This run uses the IHP SG13G2 PDK with a modified .lib file. The gates' delay, capacitance and power values were changed, so the results differ from those of the original IHP SG13G2. The other PDK files (.lef, .gds, wire RC) are unchanged.

**config.mk**
```make
export PLATFORM = ihp-sg13g2
export DESIGN_NAME = pmem_arbiter
export DESIGN_NICKNAME = d
export VERILOG_FILES = /design/src/rtl/pmem_arb_pkg.sv /design/src/rtl/pmem_arb_grant.sv /design/src/rtl/pmem_arbiter.sv
export SDC_FILE = /design/constraint.sdc
export NUM_CORES = 1
export LEC_CHECK = 0
export BUFFER_PORTS_ARGS = -buffer_cell sg13g2_buf_2
export CAP_MARGIN = 10
export CORE_ASPECT_RATIO = 0.6
export CORE_MARGIN = 25
export CORE_UTILIZATION = 49
export CTS_CLUSTER_SIZE = 7
export DETAILED_ROUTE_END_ITERATION = 10
export GPL_ROUTABILITY_DRIVEN = 0
export LIB_FILES = /design/modified/sg13g2_stdcell_typ_1p20V_25C.lib
export PLACE_DENSITY = 0.86
export SLEW_MARGIN = 20
export SYNTH_ARGS = -nofsm -noshare
export SYNTH_HDL_FRONTEND = slang
export SYNTH_SLANG_ARGS = --single-unit
```
**constraint.sdc**
```tcl
create_clock -name clk -period 1.15 [get_ports clk]
set_input_delay 0.115 -clock clk [delete_from_list [all_inputs] [get_ports clk]]
set_output_delay 0.115 -clock clk [all_outputs]
set_load 0.01 [all_outputs]
```
**src/rtl/pmem_arb_pkg.sv**
```systemverilog
// Shared types and constants for the pmem arbiter: FSM encoding, owner ids, default widths.
package pmem_arb_pkg;

  typedef enum logic [1:0] {
    IDLE = 2'd0,
    REQ  = 2'd1,
    WAIT = 2'd2,
    RSP  = 2'd3
  } arb_state_t;

  localparam logic OWN_IFU = 1'b0;
  localparam logic OWN_LSU = 1'b1;

  localparam int DEF_ADDR_W = 32;
  localparam int DEF_DATA_W = 32;
  localparam int MASK_W     = 8;

endpackage

```
**src/rtl/pmem_arb_grant.sv**
```systemverilog
// Fixed-priority winner select between IFU and LSU; grant[OWN_IFU]/grant[OWN_LSU] one-hot.
module pmem_arb_grant
  import pmem_arb_pkg::*;
#(
  parameter bit LSU_FIRST = 1'b1
) (
  input  logic       ifu_valid,
  input  logic       lsu_valid,
  output logic [1:0] grant
);

  always_comb begin
    grant = 2'b00;
    if (ifu_valid && lsu_valid) grant[LSU_FIRST ? OWN_LSU : OWN_IFU] = 1'b1;
    else if (lsu_valid)         grant[OWN_LSU] = 1'b1;
    else if (ifu_valid)         grant[OWN_IFU] = 1'b1;
  end

endmodule

```
**src/rtl/pmem_arbiter.sv**
```systemverilog
// Single-outstanding arbiter sharing the pmem port between IFU and LSU.
// Optional WAIT-state watchdog enabled by defining PMEM_ARB_TIMEOUT_EN.
module pmem_arbiter
  import pmem_arb_pkg::*;
#(
  parameter int ADDR_W         = DEF_ADDR_W,
  parameter int DATA_W         = DEF_DATA_W,
  parameter int LSU_FIRST      = 1,
  parameter int TIMEOUT_CYCLES = 64
) (
  input  logic              clk,
  input  logic              rst,
  input  logic              ifu_req_valid,
  output logic              ifu_req_ready,
  input  logic [ADDR_W-1:0] ifu_req_addr,
  output logic              ifu_rsp_valid,
  input  logic              ifu_rsp_ready,
  output logic [DATA_W-1:0] ifu_rsp_rdata,
  output logic              ifu_rsp_err,
  input  logic              lsu_req_valid,
  output logic              lsu_req_ready,
  input  logic [ADDR_W-1:0] lsu_req_addr,
  input  logic              lsu_req_wen,
  input  logic [DATA_W-1:0] lsu_req_wdata,
  input  logic [MASK_W-1:0] lsu_req_wmask,
  output logic              lsu_rsp_valid,
  input  logic              lsu_rsp_ready,
  output logic [DATA_W-1:0] lsu_rsp_rdata,
  output logic              lsu_rsp_err,
  output logic              mem_req_valid,
  input  logic              mem_req_ready,
  output logic [ADDR_W-1:0] mem_req_addr,
  output logic              mem_req_wen,
  output logic [DATA_W-1:0] mem_req_wdata,
  output logic [MASK_W-1:0] mem_req_wmask,
  input  logic              mem_rsp_valid,
  input  logic [DATA_W-1:0] mem_rsp_rdata,
  input  logic              mem_rsp_err,
  output logic              owner,
  output logic              busy,
  output logic              timeout_err
);

  if (TIMEOUT_CYCLES < 1) begin : g_bad_timeout
    $error("TIMEOUT_CYCLES must be at least 1");
  end

  arb_state_t        state, state_nxt;
  logic [1:0]        grant;
  logic [ADDR_W-1:0] addr_q;
  logic              wen_q;
  logic [DATA_W-1:0] wdata_q;
  logic [MASK_W-1:0] wmask_q;
  logic [DATA_W-1:0] rdata_q;
  logic              err_q;
  logic              owner_q;
  logic              accept, mem_acc, rsp_hit, rsp_done, tmo_hit;

  pmem_arb_grant #(.LSU_FIRST(LSU_FIRST != 0)) u_grant (
    .ifu_valid (ifu_req_valid),
    .lsu_valid (lsu_req_valid),
    .grant     (grant)
  );

  assign ifu_req_ready = (state == IDLE) && grant[OWN_IFU];
  assign lsu_req_ready = (state == IDLE) && grant[OWN_LSU];
  assign accept        = ifu_req_ready || lsu_req_ready;
  assign mem_acc       = (state == REQ) && mem_req_ready;
  // pmem responses outside WAIT are dropped here
  assign rsp_hit       = (state == WAIT) && mem_rsp_valid;
  assign rsp_done      = (state == RSP) &&
                         ((owner_q == OWN_LSU) ? lsu_rsp_ready : ifu_rsp_ready);

`ifdef PMEM_ARB_TIMEOUT_EN
  localparam int CNT_W = $clog2(TIMEOUT_CYCLES + 1);
  logic [CNT_W-1:0] wait_cnt;
  logic             tmo_q;

  // A response on the limit cycle wins over the timeout
  assign tmo_hit = (state == WAIT) && !mem_rsp_valid &&
                   (wait_cnt == CNT_W'(TIMEOUT_CYCLES - 1));

  always_ff @(posedge clk) begin
    if (rst) begin
      wait_cnt <= '0;
      tmo_q    <= 1'b0;
    end else begin
      if (mem_acc)              wait_cnt <= '0;
      else if (state == WAIT)   wait_cnt <= wait_cnt + 1'b1;
      if (tmo_hit)              tmo_q    <= 1'b1;
    end
  end

  assign timeout_err = tmo_q;
`else
  assign tmo_hit     = 1'b0;
  assign timeout_err = 1'b0;
`endif

  always_ff @(posedge clk) begin
    if (rst) state <= IDLE;
    else     state <= state_nxt;
  end

  always_comb begin
    state_nxt = state;
    case (state)
      IDLE:    if (accept)             state_nxt = REQ;
      REQ:     if (mem_acc)            state_nxt = WAIT;
      WAIT:    if (rsp_hit || tmo_hit) state_nxt = RSP;
      RSP:     if (rsp_done)           state_nxt = IDLE;
      default:                         state_nxt = IDLE;
    endcase
  end

  always_ff @(posedge clk) begin
    if (rst) begin
      addr_q  <= '0;
      wen_q   <= 1'b0;
      wdata_q <= '0;
      wmask_q <= '0;
      rdata_q <= '0;
      err_q   <= 1'b0;
      owner_q <= OWN_IFU;
    end else begin
      if (accept) begin
        owner_q <= lsu_req_ready ? OWN_LSU : OWN_IFU;
        addr_q  <= lsu_req_ready ? lsu_req_addr : ifu_req_addr;
        wen_q   <= lsu_req_ready && lsu_req_wen;
        wdata_q <= lsu_req_ready ? lsu_req_wdata : '0;
        wmask_q <= lsu_req_ready ? lsu_req_wmask : '0;
      end
      if (rsp_hit) begin
        rdata_q <= wen_q ? '0 : mem_rsp_rdata;
        err_q   <= mem_rsp_err;
      end else if (tmo_hit) begin
        rdata_q <= '0;
        err_q   <= 1'b1;
      end
    end
  end

  assign mem_req_valid = (state == REQ);
  assign mem_req_addr  = addr_q;
  assign mem_req_wen   = wen_q;
  assign mem_req_wdata = wdata_q;
  assign mem_req_wmask = wmask_q;

  assign ifu_rsp_valid = (state == RSP) && (owner_q == OWN_IFU);
  assign lsu_rsp_valid = (state == RSP) && (owner_q == OWN_LSU);
  assign ifu_rsp_rdata = ifu_rsp_valid ? rdata_q : '0;
  assign ifu_rsp_err   = ifu_rsp_valid && err_q;
  assign lsu_rsp_rdata = lsu_rsp_valid ? rdata_q : '0;
  assign lsu_rsp_err   = lsu_rsp_valid && err_q;

  assign owner = owner_q;
  assign busy  = (state != IDLE);

endmodule

```
**ihp-sg13g2_excerpts/config.mk**
```make
# Some lines of ihp-sg13g2/config.mk
# A value set with ?= is a default, which the design's own settings replace.
export DONT_USE_CELLS += \
sg13g2_lgcp_1 \
sg13g2_sighold \
sg13g2_slgcp_1 \
sg13g2_dfrbp_2
export IO_PLACER_V ?= Metal2
export IO_PLACER_H ?= Metal3
export CORE_MARGIN ?= 17.5
export PLACE_DENSITY ?= 0.65
export MIN_ROUTING_LAYER    ?= Metal2
export MAX_ROUTING_LAYER    ?= Metal5
```
**ihp-sg13g2_excerpts/tech.lef**
```lef
# Some lines of ihp-sg13g2/lef/sg13g2_tech.lef
LAYER Metal2
  TYPE ROUTING ;
  DIRECTION VERTICAL ;
  PITCH 0.48 ;
  WIDTH 0.20 ;
END Metal2
LAYER Metal3
  TYPE ROUTING ;
  DIRECTION HORIZONTAL ;
  PITCH 0.42 ;
  WIDTH 0.20 ;
END Metal3
LAYER Metal4
  TYPE ROUTING ;
  DIRECTION VERTICAL ;
  PITCH 0.48 ;
  WIDTH 0.20 ;
END Metal4
LAYER Metal5
  TYPE ROUTING ;
  DIRECTION HORIZONTAL ;
  PITCH 0.42 ;
  WIDTH 0.20 ;
END Metal5
# Some lines of ihp-sg13g2/lef/sg13g2_stdcell.lef
SITE CoreSite
  CLASS CORE ;
  SIZE 0.48 BY 3.78 ;
END CoreSite
```
**ihp-sg13g2_excerpts/setRC.tcl**
```tcl
# Some lines of ihp-sg13g2/setRC.tcl
# kohm/um and pF/um, for estimates until the routed wires are extracted.
set_layer_rc -layer Metal2 -resistance 2.53519E-03 -capacitance 1.69121E-04
set_layer_rc -layer Metal3 -resistance 1.54329E-03 -capacitance 1.82832E-04
set_layer_rc -layer Metal4 -resistance 6.31424E-04 -capacitance 1.66454E-04
set_layer_rc -layer Metal5 -resistance 6.84051E-04 -capacitance 8.57431E-05
set_wire_rc -signal -resistance 2.07259E-03 -capacitance 1.73072E-04
set_wire_rc -clock -resistance 2.48603E-03 -capacitance 1.44812E-04
```
**ihp-sg13g2_excerpts/modified/cells.lib**
```liberty
/* modified .lib: these are not the original PDK's values */
/* Excerpt of the modified library that the flow read. Cells: for some kinds of gate, the type with
   the most total area after synthesis. Some cells of the worst setup path after synthesis are
   included. Some of that path's arcs have their delay table, with only the index points near the
   path's slews and loads. The other tables are samples, cut to their first index points. Everything
   else is left out. */
/* /design/modified/sg13g2_stdcell_typ_1p20V_25C.lib (modified) */
library (sg13g2_stdcell_typ_1p20V_25C) {
  delay_model : table_lookup;
  capacitive_load_unit (1,pf);
  leakage_power_unit : "1pW";
  time_unit : "1ns";
  voltage_unit : "1V";
  nom_voltage : 1.2;
  power_lut_template (POWER_7x7ds1) {
    variable_1 : input_transition_time;
    variable_2 : total_output_net_capacitance;
  }
  lu_table_template (TIMING_DELAY_7x7ds1) {
    variable_1 : input_net_transition;
    variable_2 : total_output_net_capacitance;
  }
  power_lut_template (passive_POWER_7x1ds1) {
    variable_1 : input_transition_time;
  }
  cell (sg13g2_a21oi_2) {
    area : 14.5152;
    pin (Y) {
      direction : "output";
      function : "!((A1*A2)+B1)";
      max_capacitance : 0.6;
      timing () {
        related_pin : "A2";
        timing_sense : negative_unate;
        timing_type : combinational;
        cell_rise (TIMING_DELAY_7x7ds1) {
          index_1 ("0.0186, 0.0966, 0.174");
          index_2 ("0.001, 0.0468");
          values ( \
            "0.0474257, 0.172722", \
            "0.0730502, 0.203536", \
            "0.0879176, 0.229423" \
          );
        }
      }
    }
    pin (A1) {
      direction : "input";
      capacitance : 0.00465043;
    }
    pin (A2) {
      direction : "input";
      capacitance : 0.00486422;
    }
    pin (B1) {
      direction : "input";
      capacitance : 0.00451209;
    }
  }
  cell (sg13g2_a22oi_1) {
    area : 10.8486;
    cell_leakage_power : 144.42;
    pin (Y) {
      direction : "output";
      function : "!((A1*A2)+(B1*B2))";
      max_capacitance : 0.3;
    }
    pin (A1) {
      direction : "input";
      capacitance : 0.00248289;
    }
    pin (A2) {
      direction : "input";
      capacitance : 0.00247655;
    }
    pin (B1) {
      direction : "input";
      capacitance : 0.0024303;
    }
    pin (B2) {
      direction : "input";
      capacitance : 0.00241231;
    }
  }
  cell (sg13g2_and2_1) {
    area : 9.072;
    cell_leakage_power : 173.389;
    pin (X) {
      direction : "output";
      function : "(A*B)";
      max_capacitance : 0.3;
    }
    pin (A) {
      direction : "input";
      capacitance : 0.00241543;
    }
    pin (B) {
      direction : "input";
      capacitance : 0.00240931;
    }
  }
  cell (sg13g2_and3_2) {
    area : 12.7008;
    pin (X) {
      direction : "output";
      function : "(A*B*C)";
      max_capacitance : 0.6;
      timing () {
        related_pin : "A";
        timing_sense : positive_unate;
        timing_type : combinational;
        cell_rise (TIMING_DELAY_7x7ds1) {
          index_1 ("0.0186, 0.0966");
          index_2 ("0.001, 0.0468, 0.078");
          values ( \
            "0.110938, 0.198633, 0.243948", \
            "0.145219, 0.233574, 0.27856" \
          );
        }
      }
    }
    pin (A) {
      direction : "input";
      capacitance : 0.00242674;
    }
    pin (B) {
      direction : "input";
      capacitance : 0.00239776;
    }
    pin (C) {
      direction : "input";
      capacitance : 0.00240145;
    }
  }
  cell (sg13g2_buf_8) {
    area : 23.5872;
    cell_leakage_power : 824.301;
    pin (X) {
      direction : "output";
      function : "A";
      max_capacitance : 2.4;
      timing () {
        related_pin : "A";
        timing_sense : positive_unate;
        timing_type : combinational;
        cell_rise (TIMING_DELAY_7x7ds1) {
          index_1 ("0.0186, 0.0966");
          index_2 ("0.001, 0.1872, 0.312");
          values ( \
            "0.0620161, 0.142869, 0.191562", \
            "0.103983, 0.186141, 0.234668" \
          );
        }
      }
      internal_power () {
        related_pin : "A";
        rise_power (POWER_7x7ds1) {
          index_1 ("0.0186, 0.0966");
          index_2 ("0.001, 0.1872, 0.312");
          values ( \
            "0.0457634, 0.0509974, 0.0512621", \
            "0.044862, 0.0484836, 0.0497359" \
          );
        }
      }
    }
    pin (A) {
      direction : "input";
      capacitance : 0.00976499;
    }
  }
  cell (sg13g2_dfrbpq_1) {
    area : 48.9888;
    cell_leakage_power : 413.518;
    pin (Q) {
      direction : "output";
      function : "IQ";
      max_capacitance : 0.3;
      timing () {
        related_pin : "CLK";
        timing_sense : non_unate;
        timing_type : rising_edge;
        cell_rise (TIMING_DELAY_7x7ds1) {
          index_1 ("0.0186, 0.0966");
          index_2 ("0.001, 0.0234, 0.039");
          values ( \
            "0.175069, 0.248143, 0.296657", \
            "0.217149, 0.290866, 0.33951" \
          );
        }
      }
    }
    pin (CLK) {
      direction : "input";
      capacitance : 0.00301895;
      internal_power () {
        rise_power (passive_POWER_7x1ds1) {
          index_1 ("0.0186, 0.0966");
          values ( \
            "0.0113782, 0.0109803" \
          );
        }
      }
    }
    pin (D) {
      direction : "input";
      capacitance : 0.00154739;
    }
    pin (RESET_B) {
      direction : "input";
      capacitance : 0.00554446;
    }
    ff (IQ,IQN) {
      clear : "RESET_B'";
      clocked_on : "CLK";
      next_state : "D";
    }
  }
  cell (sg13g2_inv_1) {
    area : 5.4432;
    cell_leakage_power : 44.7323;
    pin (Y) {
      direction : "output";
      function : "!(A)";
      max_capacitance : 0.3;
      timing () {
        related_pin : "A";
        timing_sense : negative_unate;
        timing_type : combinational;
        cell_rise (TIMING_DELAY_7x7ds1) {
          index_1 ("0.0186, 0.0966");
          index_2 ("0.001, 0.0234");
          values ( \
            "0.0143953, 0.0594278", \
            "0.0278834, 0.0891653" \
          );
        }
      }
    }
    pin (A) {
      direction : "input";
      capacitance : 0.00255203;
    }
  }
  cell (sg13g2_mux2_1) {
    area : 18.144;
    cell_leakage_power : 145.34;
    pin (X) {
      direction : "output";
      function : "(!S*A0)+(S*A1)";
      max_capacitance : 0.3;
      timing () {
        related_pin : "A0";
        timing_sense : positive_unate;
        timing_type : combinational;
        cell_rise (TIMING_DELAY_7x7ds1) {
          index_1 ("0.0186, 0.0966");
          index_2 ("0.001, 0.0234, 0.039");
          values ( \
            "0.0629876, 0.119291, 0.154682", \
            "0.0913016, 0.14787, 0.183338" \
          );
        }
      }
    }
    pin (A0) {
      direction : "input";
      capacitance : 0.0030308;
    }
    pin (A1) {
      direction : "input";
      capacitance : 0.00314422;
    }
    pin (S) {
      direction : "input";
      capacitance : 0.00550484;
    }
  }
  cell (sg13g2_nand3b_1) {
    area : 12.7008;
    cell_leakage_power : 82.0596;
    pin (Y) {
      direction : "output";
      function : "!(!A_N*B*C)";
      max_capacitance : 0.3;
      timing () {
        related_pin : "C";
        timing_sense : negative_unate;
        timing_type : combinational;
        cell_fall (TIMING_DELAY_7x7ds1) {
          index_1 ("0.0186, 0.0966");
          index_2 ("0.001, 0.0234, 0.039");
          values ( \
            "0.0463807, 0.151159, 0.222935", \
            "0.0656207, 0.174752, 0.246913" \
          );
        }
      }
    }
    pin (A_N) {
      direction : "input";
      capacitance : 0.00168915;
    }
    pin (B) {
      direction : "input";
      capacitance : 0.00225955;
    }
    pin (C) {
      direction : "input";
      capacitance : 0.00227228;
    }
  }
  cell (sg13g2_nor2_1) {
    area : 7.2576;
    cell_leakage_power : 73.8019;
    pin (Y) {
      direction : "output";
      function : "!(A+B)";
      max_capacitance : 0.3;
      timing () {
        related_pin : "A";
        timing_sense : negative_unate;
        timing_type : combinational;
        cell_rise (TIMING_DELAY_7x7ds1) {
          index_1 ("0.0186, 0.0966, 0.174");
          index_2 ("0.001, 0.0234");
          values ( \
            "0.0356557, 0.146979", \
            "0.055769, 0.173434", \
            "0.0666978, 0.196517" \
          );
        }
      }
      internal_power () {
        related_pin : "B";
        rise_power (POWER_7x7ds1) {
          index_1 ("0.0186, 0.0966, 0.174");
          index_2 ("0.001, 0.0234");
          values ( \
            "0.00227585, 0.00270153", \
            "0.00219086, 0.00244346", \
            "0.00234786, 0.00242092" \
          );
        }
      }
    }
    pin (A) {
      direction : "input";
      capacitance : 0.00240214;
    }
    pin (B) {
      direction : "input";
      capacitance : 0.00230606;
    }
  }
  cell (sg13g2_o21ai_1) {
    area : 9.072;
    cell_leakage_power : 77.2504;
    pin (Y) {
      direction : "output";
      function : "!((A1+A2)*B1)";
      max_capacitance : 0.3;
      timing () {
        related_pin : "A1";
        timing_sense : negative_unate;
        timing_type : combinational;
        cell_rise (TIMING_DELAY_7x7ds1) {
          index_1 ("0.0186, 0.0966, 0.174");
          index_2 ("0.001, 0.0234, 0.039");
          values ( \
            "0.0481259, 0.161011, 0.238308", \
            "0.0686508, 0.184343, 0.261844", \
            "0.0819965, 0.204311, 0.282095" \
          );
        }
      }
    }
    pin (A1) {
      direction : "input";
      capacitance : 0.00337155;
    }
    pin (A2) {
      direction : "input";
      capacitance : 0.0033406;
    }
    pin (B1) {
      direction : "input";
      capacitance : 0.00320963;
    }
  }
  cell (sg13g2_tiehi) {
    area : 7.2576;
    cell_leakage_power : 69.0987;
    pin (L_HI) {
      direction : "output";
      function : "1";
    }
  }
}
```
(results with the modified .lib)
# Word level (Yosys, flattened, before mapping)
# Index checks and enable logic that the tools add are counted.
# W data, S select, Z words.
[word_totals] regBits=109 inputBits=146 output_inout_bits=147 wordCells=51
[op_classes] eq_ne=7 n_mux=20 n_bitwise=1 reduce_logical=15
[op_table] cell="$mux W32" n=6
[op_table] cell="$logic_and A1 B1 Y1" n=11
[op_table] cell="$mux W1" n=8
[op_table] cell="$mux W2" n=4
[op_table] cell="$mux W8" n=1
[op_table] cell="$pmux W2 S4" n=1
[op_table] cell="$ne A2 B2 Y1 const B" n=3
[op_table] cell="$eq A2 B2 Y1 const B" n=2
[op_table] cell="$reduce_and A4 Y1" n=1
[op_table] cell="$eq A2 B1 Y1 const B" n=1
[op_table] cell="$logic_not A2 Y1" n=1
[op_table] cell="$ne A2 B1 Y1 const B" n=1
[op_table] cell="$reduce_bool A2 Y1" n=1
[op_table] cell="$logic_or A1 B1 Y1" n=1
[op_table] cell="$not A1 Y1" n=1

# Longest topological paths before layout
[depth] depth_word=7 mapped_depth=7 depth_no_buf=5

# Modules after synthesis
# A second synthesis with hierarchy kept.
[hier_totals] cells_unflattened=654 area_unflattened_um2=10978.9
[by_module_without_submodules] module="pmem_arbiter" n_inst=1 cells_each=652 area_each_um2=10959.0 seq_area_each_um2=5339.8
[by_module_without_submodules] module="pmem_arb_grant" n_inst=1 cells_each=2 area_each_um2=20.0 seq_area_each_um2=0.0

# Worst setup path before layout
# No wires, ideal clock.
[synth_timing] path_kind="register to register" from="register state[1]" to="register rdata_q[10]" setup_time_ns=0.141 arrival_time_ns=0.747 required_time_ns=1.009 slack_ns=0.262 path_stages_with_launch=7 n_path_buf=3 path_cell_list="dfrbpq_1 buf_8 and3_2 buf_8 buf_8 nand3b_1 a21oi_2"
[synth_via] elab_chain_len=2
[synth_rtl] item="from (decl)" line="pmem_arbiter.sv:48" text="arb_state_t state, state_nxt;"
[synth_rtl] item="from (signal assigned)" line="pmem_arbiter.sv:102" text="else state <= state_nxt;"
[synth_rtl] item="$eq A2 B2 Y1" line="pmem_arbiter.sv:70" text="assign rsp_hit = (state == WAIT) && mem_rsp_valid;"
[synth_rtl] item="$logic_and A1 B1 Y1" line="pmem_arbiter.sv:70"
[synth_rtl] item="to (signal assigned)" line="pmem_arbiter.sv:134" text="rdata_q <= wen_q ? '0 : mem_rsp_rdata;"
[synth_rtl] item="to (decl)" line="pmem_arbiter.sv:54" text="logic [DATA_W-1:0] rdata_q;"
# Every way passes these cells.
# A chain may end at the register's enable or synchronous reset.

# Final worst setup path
[layout_timing] from="register state[1]" to="output port lsu_rsp_rdata[9]"
[layout_via] elab_chain_len=3
[layout_rtl] item="$eq A2 B2 Y1" line="pmem_arbiter.sv:150" text="assign lsu_rsp_valid = (state == RSP) && (owner_q == OWN_LSU);"
[layout_rtl] item="$logic_and A1 B1 Y1" line="pmem_arbiter.sv:150"
[layout_rtl] item="$mux W32" line="pmem_arbiter.sv:153" text="assign lsu_rsp_rdata = lsu_rsp_valid ? rdata_q : '0;"
[layout_rtl] item="to (decl)" line="pmem_arbiter.sv:28" text="output logic [DATA_W-1:0] lsu_rsp_rdata,"
# Every way passes these cells.

# Cells and area after synthesis, for the excerpt's cell types
[synth_cells_by_type] lib_cell="dfrbpq_1" n=109 area_um2=5339.8
[synth_cells_by_type] lib_cell="nor2_1" n=107 area_um2=776.6
[synth_cells_by_type] lib_cell="buf_8" n=31 area_um2=731.2
[synth_cells_by_type] lib_cell="and2_1" n=67 area_um2=607.8
[synth_cells_by_type] lib_cell="mux2_1" n=31 area_um2=562.5
[synth_cells_by_type] lib_cell="a22oi_1" n=42 area_um2=455.6
[synth_cells_by_type] lib_cell="a21oi_2" n=29 area_um2=420.9
[synth_cells_by_type] lib_cell="nand3b_1" n=32 area_um2=406.4
[synth_cells_by_type] lib_cell="inv_1" n=3 area_um2=16.3
[synth_cells_by_type] lib_cell="and3_2" n=1 area_um2=12.7
[synth_cells_by_type] lib_cell="o21ai_1" n=1 area_um2=9.1
[synth_cells_by_type] lib_cell="tiehi" n=1 area_um2=7.3
[synth_cells_by_type] lib_cell="types not in the excerpt (15)" n=115 area_um2=1235.6
[synth_cells_by_type] lib_cell="total" n=569 area_um2=10581.8

# Slew, load and delay along the worst setup path after synthesis
# No wires, ideal clock.
[synth_path_start] path_kind="register to register" launch_clk_at_ns=0.0000
[synth_arcs] lib_cell="dfrbpq_1" pins="CLK -> Q" edge_in_out="rise -> rise" input_transition_ns=0.0000 fanout=2 load_cap_pF=0.0145 arc_delay_ns=0.2089
[synth_arcs] lib_cell="buf_8" pins="A -> X" edge_in_out="rise -> rise" input_transition_ns=0.0772 fanout=10 load_cap_pF=0.0240 arc_delay_ns=0.1036
[synth_arcs] lib_cell="and3_2" pins="A -> X" edge_in_out="rise -> rise" input_transition_ns=0.0312 fanout=1 load_cap_pF=0.0099 arc_delay_ns=0.1336
[synth_arcs] lib_cell="buf_8" pins="A -> X" edge_in_out="rise -> rise" input_transition_ns=0.0466 fanout=6 load_cap_pF=0.0369 arc_delay_ns=0.0928
[synth_arcs] lib_cell="buf_8" pins="A -> X" edge_in_out="rise -> rise" input_transition_ns=0.0365 fanout=10 load_cap_pF=0.0236 arc_delay_ns=0.0815
[synth_arcs] lib_cell="nand3b_1" pins="C -> Y" edge_in_out="rise -> fall" input_transition_ns=0.0290 fanout=1 load_cap_pF=0.0048 arc_delay_ns=0.0668
[synth_arcs] lib_cell="a21oi_2" pins="A2 -> Y" edge_in_out="fall -> rise" input_transition_ns=0.0522 fanout=1 load_cap_pF=0.0015 arc_delay_ns=0.0599
[synth_path_end] arrival_time_ns=0.7471 required_time_ns=1.0087 slack_ns=0.2616

(results with the modified .lib)
==> metrics.cfg <==
[drt]
dr.pass1.iters=5
ant_nets=0
drc=0
routed_wl_um=34900
wire_per_inst_um=31.1
vias=6121
drt_iter0_drc=494
detail_route.vias_per_cell=5.47

[synth]
syn-cell-area_mm2=0.0106
yosysWarningCount=1
synthCells=569
yosysTopAreaCell=dfrbpq_1
synth.area.top_cells=dfrbpq_1 (50%), nor2_1 (7.3%), buf_8 (6.9%)
synth_top_area_share_pct=50.5
seq_area_frac_synth_pct=50.5
avgSynthCellArea_um2=18.6
ys_types=27
synth_seq_cells=109

[power]
pwr-share-seq_pct=50.7
p_per_area_mw_per_mm2=678
vdd_drop_max_uv=11000
p_leak_nw=476
switchingPower_mw=2.02
p_sw_share_pct=17.9
pwr-share-comb_pct=15.2
pwr-share-clk_pct=34.1
internal_power_mw=9.27
finalPower_mw=11.3

[layout]
nets=1265
drive_gt1_share_pct=39.1
antenna_cells=0
n_fill_cell=744
multi_input_area_mm2=0.00427
final-seq-area_mm2=0.00535
post-route-util_pct=80.4
final_area_mm2=0.0167
area_delta_synth_final_pct=57.4

[placed_design]
post_dp_cell_area_mm2=0.0138
port_buffers=291
dp_hpwl_um=24800
pre_cts_slack_ns=0.0599

[setup_path]
worstPathMaxFanout=8
cp.arrival_ns=1.21
worstSetupEndpointType=output pin
rrSetupSlack_ns=-0.03
rr_endpoint=mem_req_wdata[11]
worst_ep_required_time_ns=1.03
reg2reg_depth=8
critPathKind=register to output pin
reg2reg_from=state[1]
critPathLaunchType=register

[global_routing]
grt_pass1_vias=6259
antenna_found_initial=0
grt_pass1_wl_um=48700
grt_usage_pct=11.1
overflow=0
grt_max_degree=17

[clock_network]
cts_sinks=109
clock_tree.root_cell=buf_8
cts_buffer_depth=2
cts_made_buffers=17
clk_latency_ns=0.35
cts.clk_slew.worst_paths_ns=0.04
h-tree-depth=4
cts_tree=built

[timing]
finalMaxSlewViolations=0
setup_viol=72
rsz0062_at_grt=yes
fin_crit_sh_pct=115
period_needed_ns=1.32
relSlewSlack_pct=89.9
drv_fanout=1
worst_pin_slew_ns=0.253
whs_ns=0.0258
skew_ns=0.00681
hold_viol_final=0
setup_ws_ns=-0.170
max_freq_ghz=0.757

[job]
maxCapViolations=0

[run_status]
status=complete, but fails checks
failed_checks=fanout limit, setup timing

[min_path]
min_to=mem_req_addr[9]
min_path_cells=4
hp-class=primary input to register
hp-start=ifu_req_addr[9]

[floorplanning]
num_rows=29
core_area_mm2=0.0207
die_w_um=240
dieArea_mm2=0.0393
start_util_pct=51.1
nWellTaps=0
ioPinCount=293
die_h_um=164

stage by stage:
| stage | TNS, ns | cells |
|---|---|---|
| after floorplan | 0 | 677 |
| after global placement | 0 | 995 |
| after detailed placement | 0 | 995 |
| after CTS | -8.07 | 1108 |
| after global routing | -12.87 | 1120 |
| final | -7.09 | 1120 |
cell usage after synthesis:
cell,number
and3_2,1
buf_2,7
tielo,1
nand3b_1,32
nand2_1,37
and2_1,67
a21oi_2,29
buf_4,2
nand2b_2,1
inv_1,3
nor3_1,3
nand3_1,1
dfrbpq_1,109
nand2b_1,2
nor2b_1,1
and3_1,1
buf_1,14
nor3_2,31
buf_8,31
o21ai_1,1
a21oi_1,10
tiehi,1
nor2_2,3
mux2_1,31
a22oi_1,42
buf_16,1
nor2_1,107
routing by layer:
layer	global-route usage (%)	vias up	wire length (um)
Metal1	-	2990	-
Metal2	28.9	2912	18900
Metal3	16.5	213	14300
Metal4	0.441	6	1580
Metal5	0	-	11
timing repair:
| item | CTS | global route |
|---|---|---|
| hold buffers | 83 | 0 |
| setup buffers | 10 | 13 |
| endpoints found under the hold margin | 81 | 0 |
| setup endpoints to repair | 71 | 128 |
| pin swaps | 1 | 6 |
| gates resized for setup | 28 | 44 |
state kept, by name, summed over array words and instances (netlist names):
name,flops
mem_req_wdata,32
state,2
rdata_q,32
mem_req_wmask,8
mem_req_wen,1
err_q,1
owner,1
mem_req_addr,32
how the worst max path moves through the flow:
stage,from,to,slack (ns),depth (start not counted)
finish,state[1],lsu_rsp_rdata[9],-0.17,5
CTS,owner,lsu_rsp_rdata[5],-0.16,5
floorplan,state[1],rdata_q[10],0.26,6
global placement,lsu_req_valid,mem_req_addr[31],0.10,7
detailed placement,state[1],mem_req_wdata[20],0.06,6
global route,state[1],lsu_rsp_rdata[5],-0.23,5
worst max-delay path, cell delays in order (launching register included):
cell and delay (ns):
dfrbpq_2 0.23, and3_2 0.21, buf_8 0.13, buf_16 0.08, and2_1 0.10, buf_2 0.10
logic make-up after synthesis:
family	after synthesis	synth area share, %
and+or+nand+nor	287	25.5
muxes	31	5.32
DFF	109	50.5
other	2	0.137
AOI/OAI and AO/OA	82	9.23
buffers and inverters	58	9.33
power by group through the flow:
stage	clock network (mW)	logic, mW	registers [mW]
global route	4.03	1.84	5.73
detailed placement	0	1.28	5.77
floorplan	0	0.789	5.78
finish	3.85	1.72	5.72
global placement	0	1.25	5.76
CTS	3.90	1.56	5.71
final cells by class:
cell class | instances | share of cell area (%)
Sequential cell | 109 | 32.1
Tie cell | 110 | 4.79
Timing Repair Buffer | 478 | 32.7
Inverter | 3 | 0.109
Clock buffer | 20 | 4.66
Multi-Input combinational cell | 400 | 25.6
cells in the final DEF (no fill, tap or decap), drive strengths merged, types with 31 or more instances in the layout:
master	netlist	final
nand3b	32	32
and2	67	67
dlygate4sd3	0	83
nor2	110	110
a22oi	42	42
nor3	34	34
buf	55	415
tiehi	1	109
mux2	31	31
a21oi	39	39
dfrbpq	109	109
nand2	37	37
Note: power is estimated with default switching activity, not from simulation.
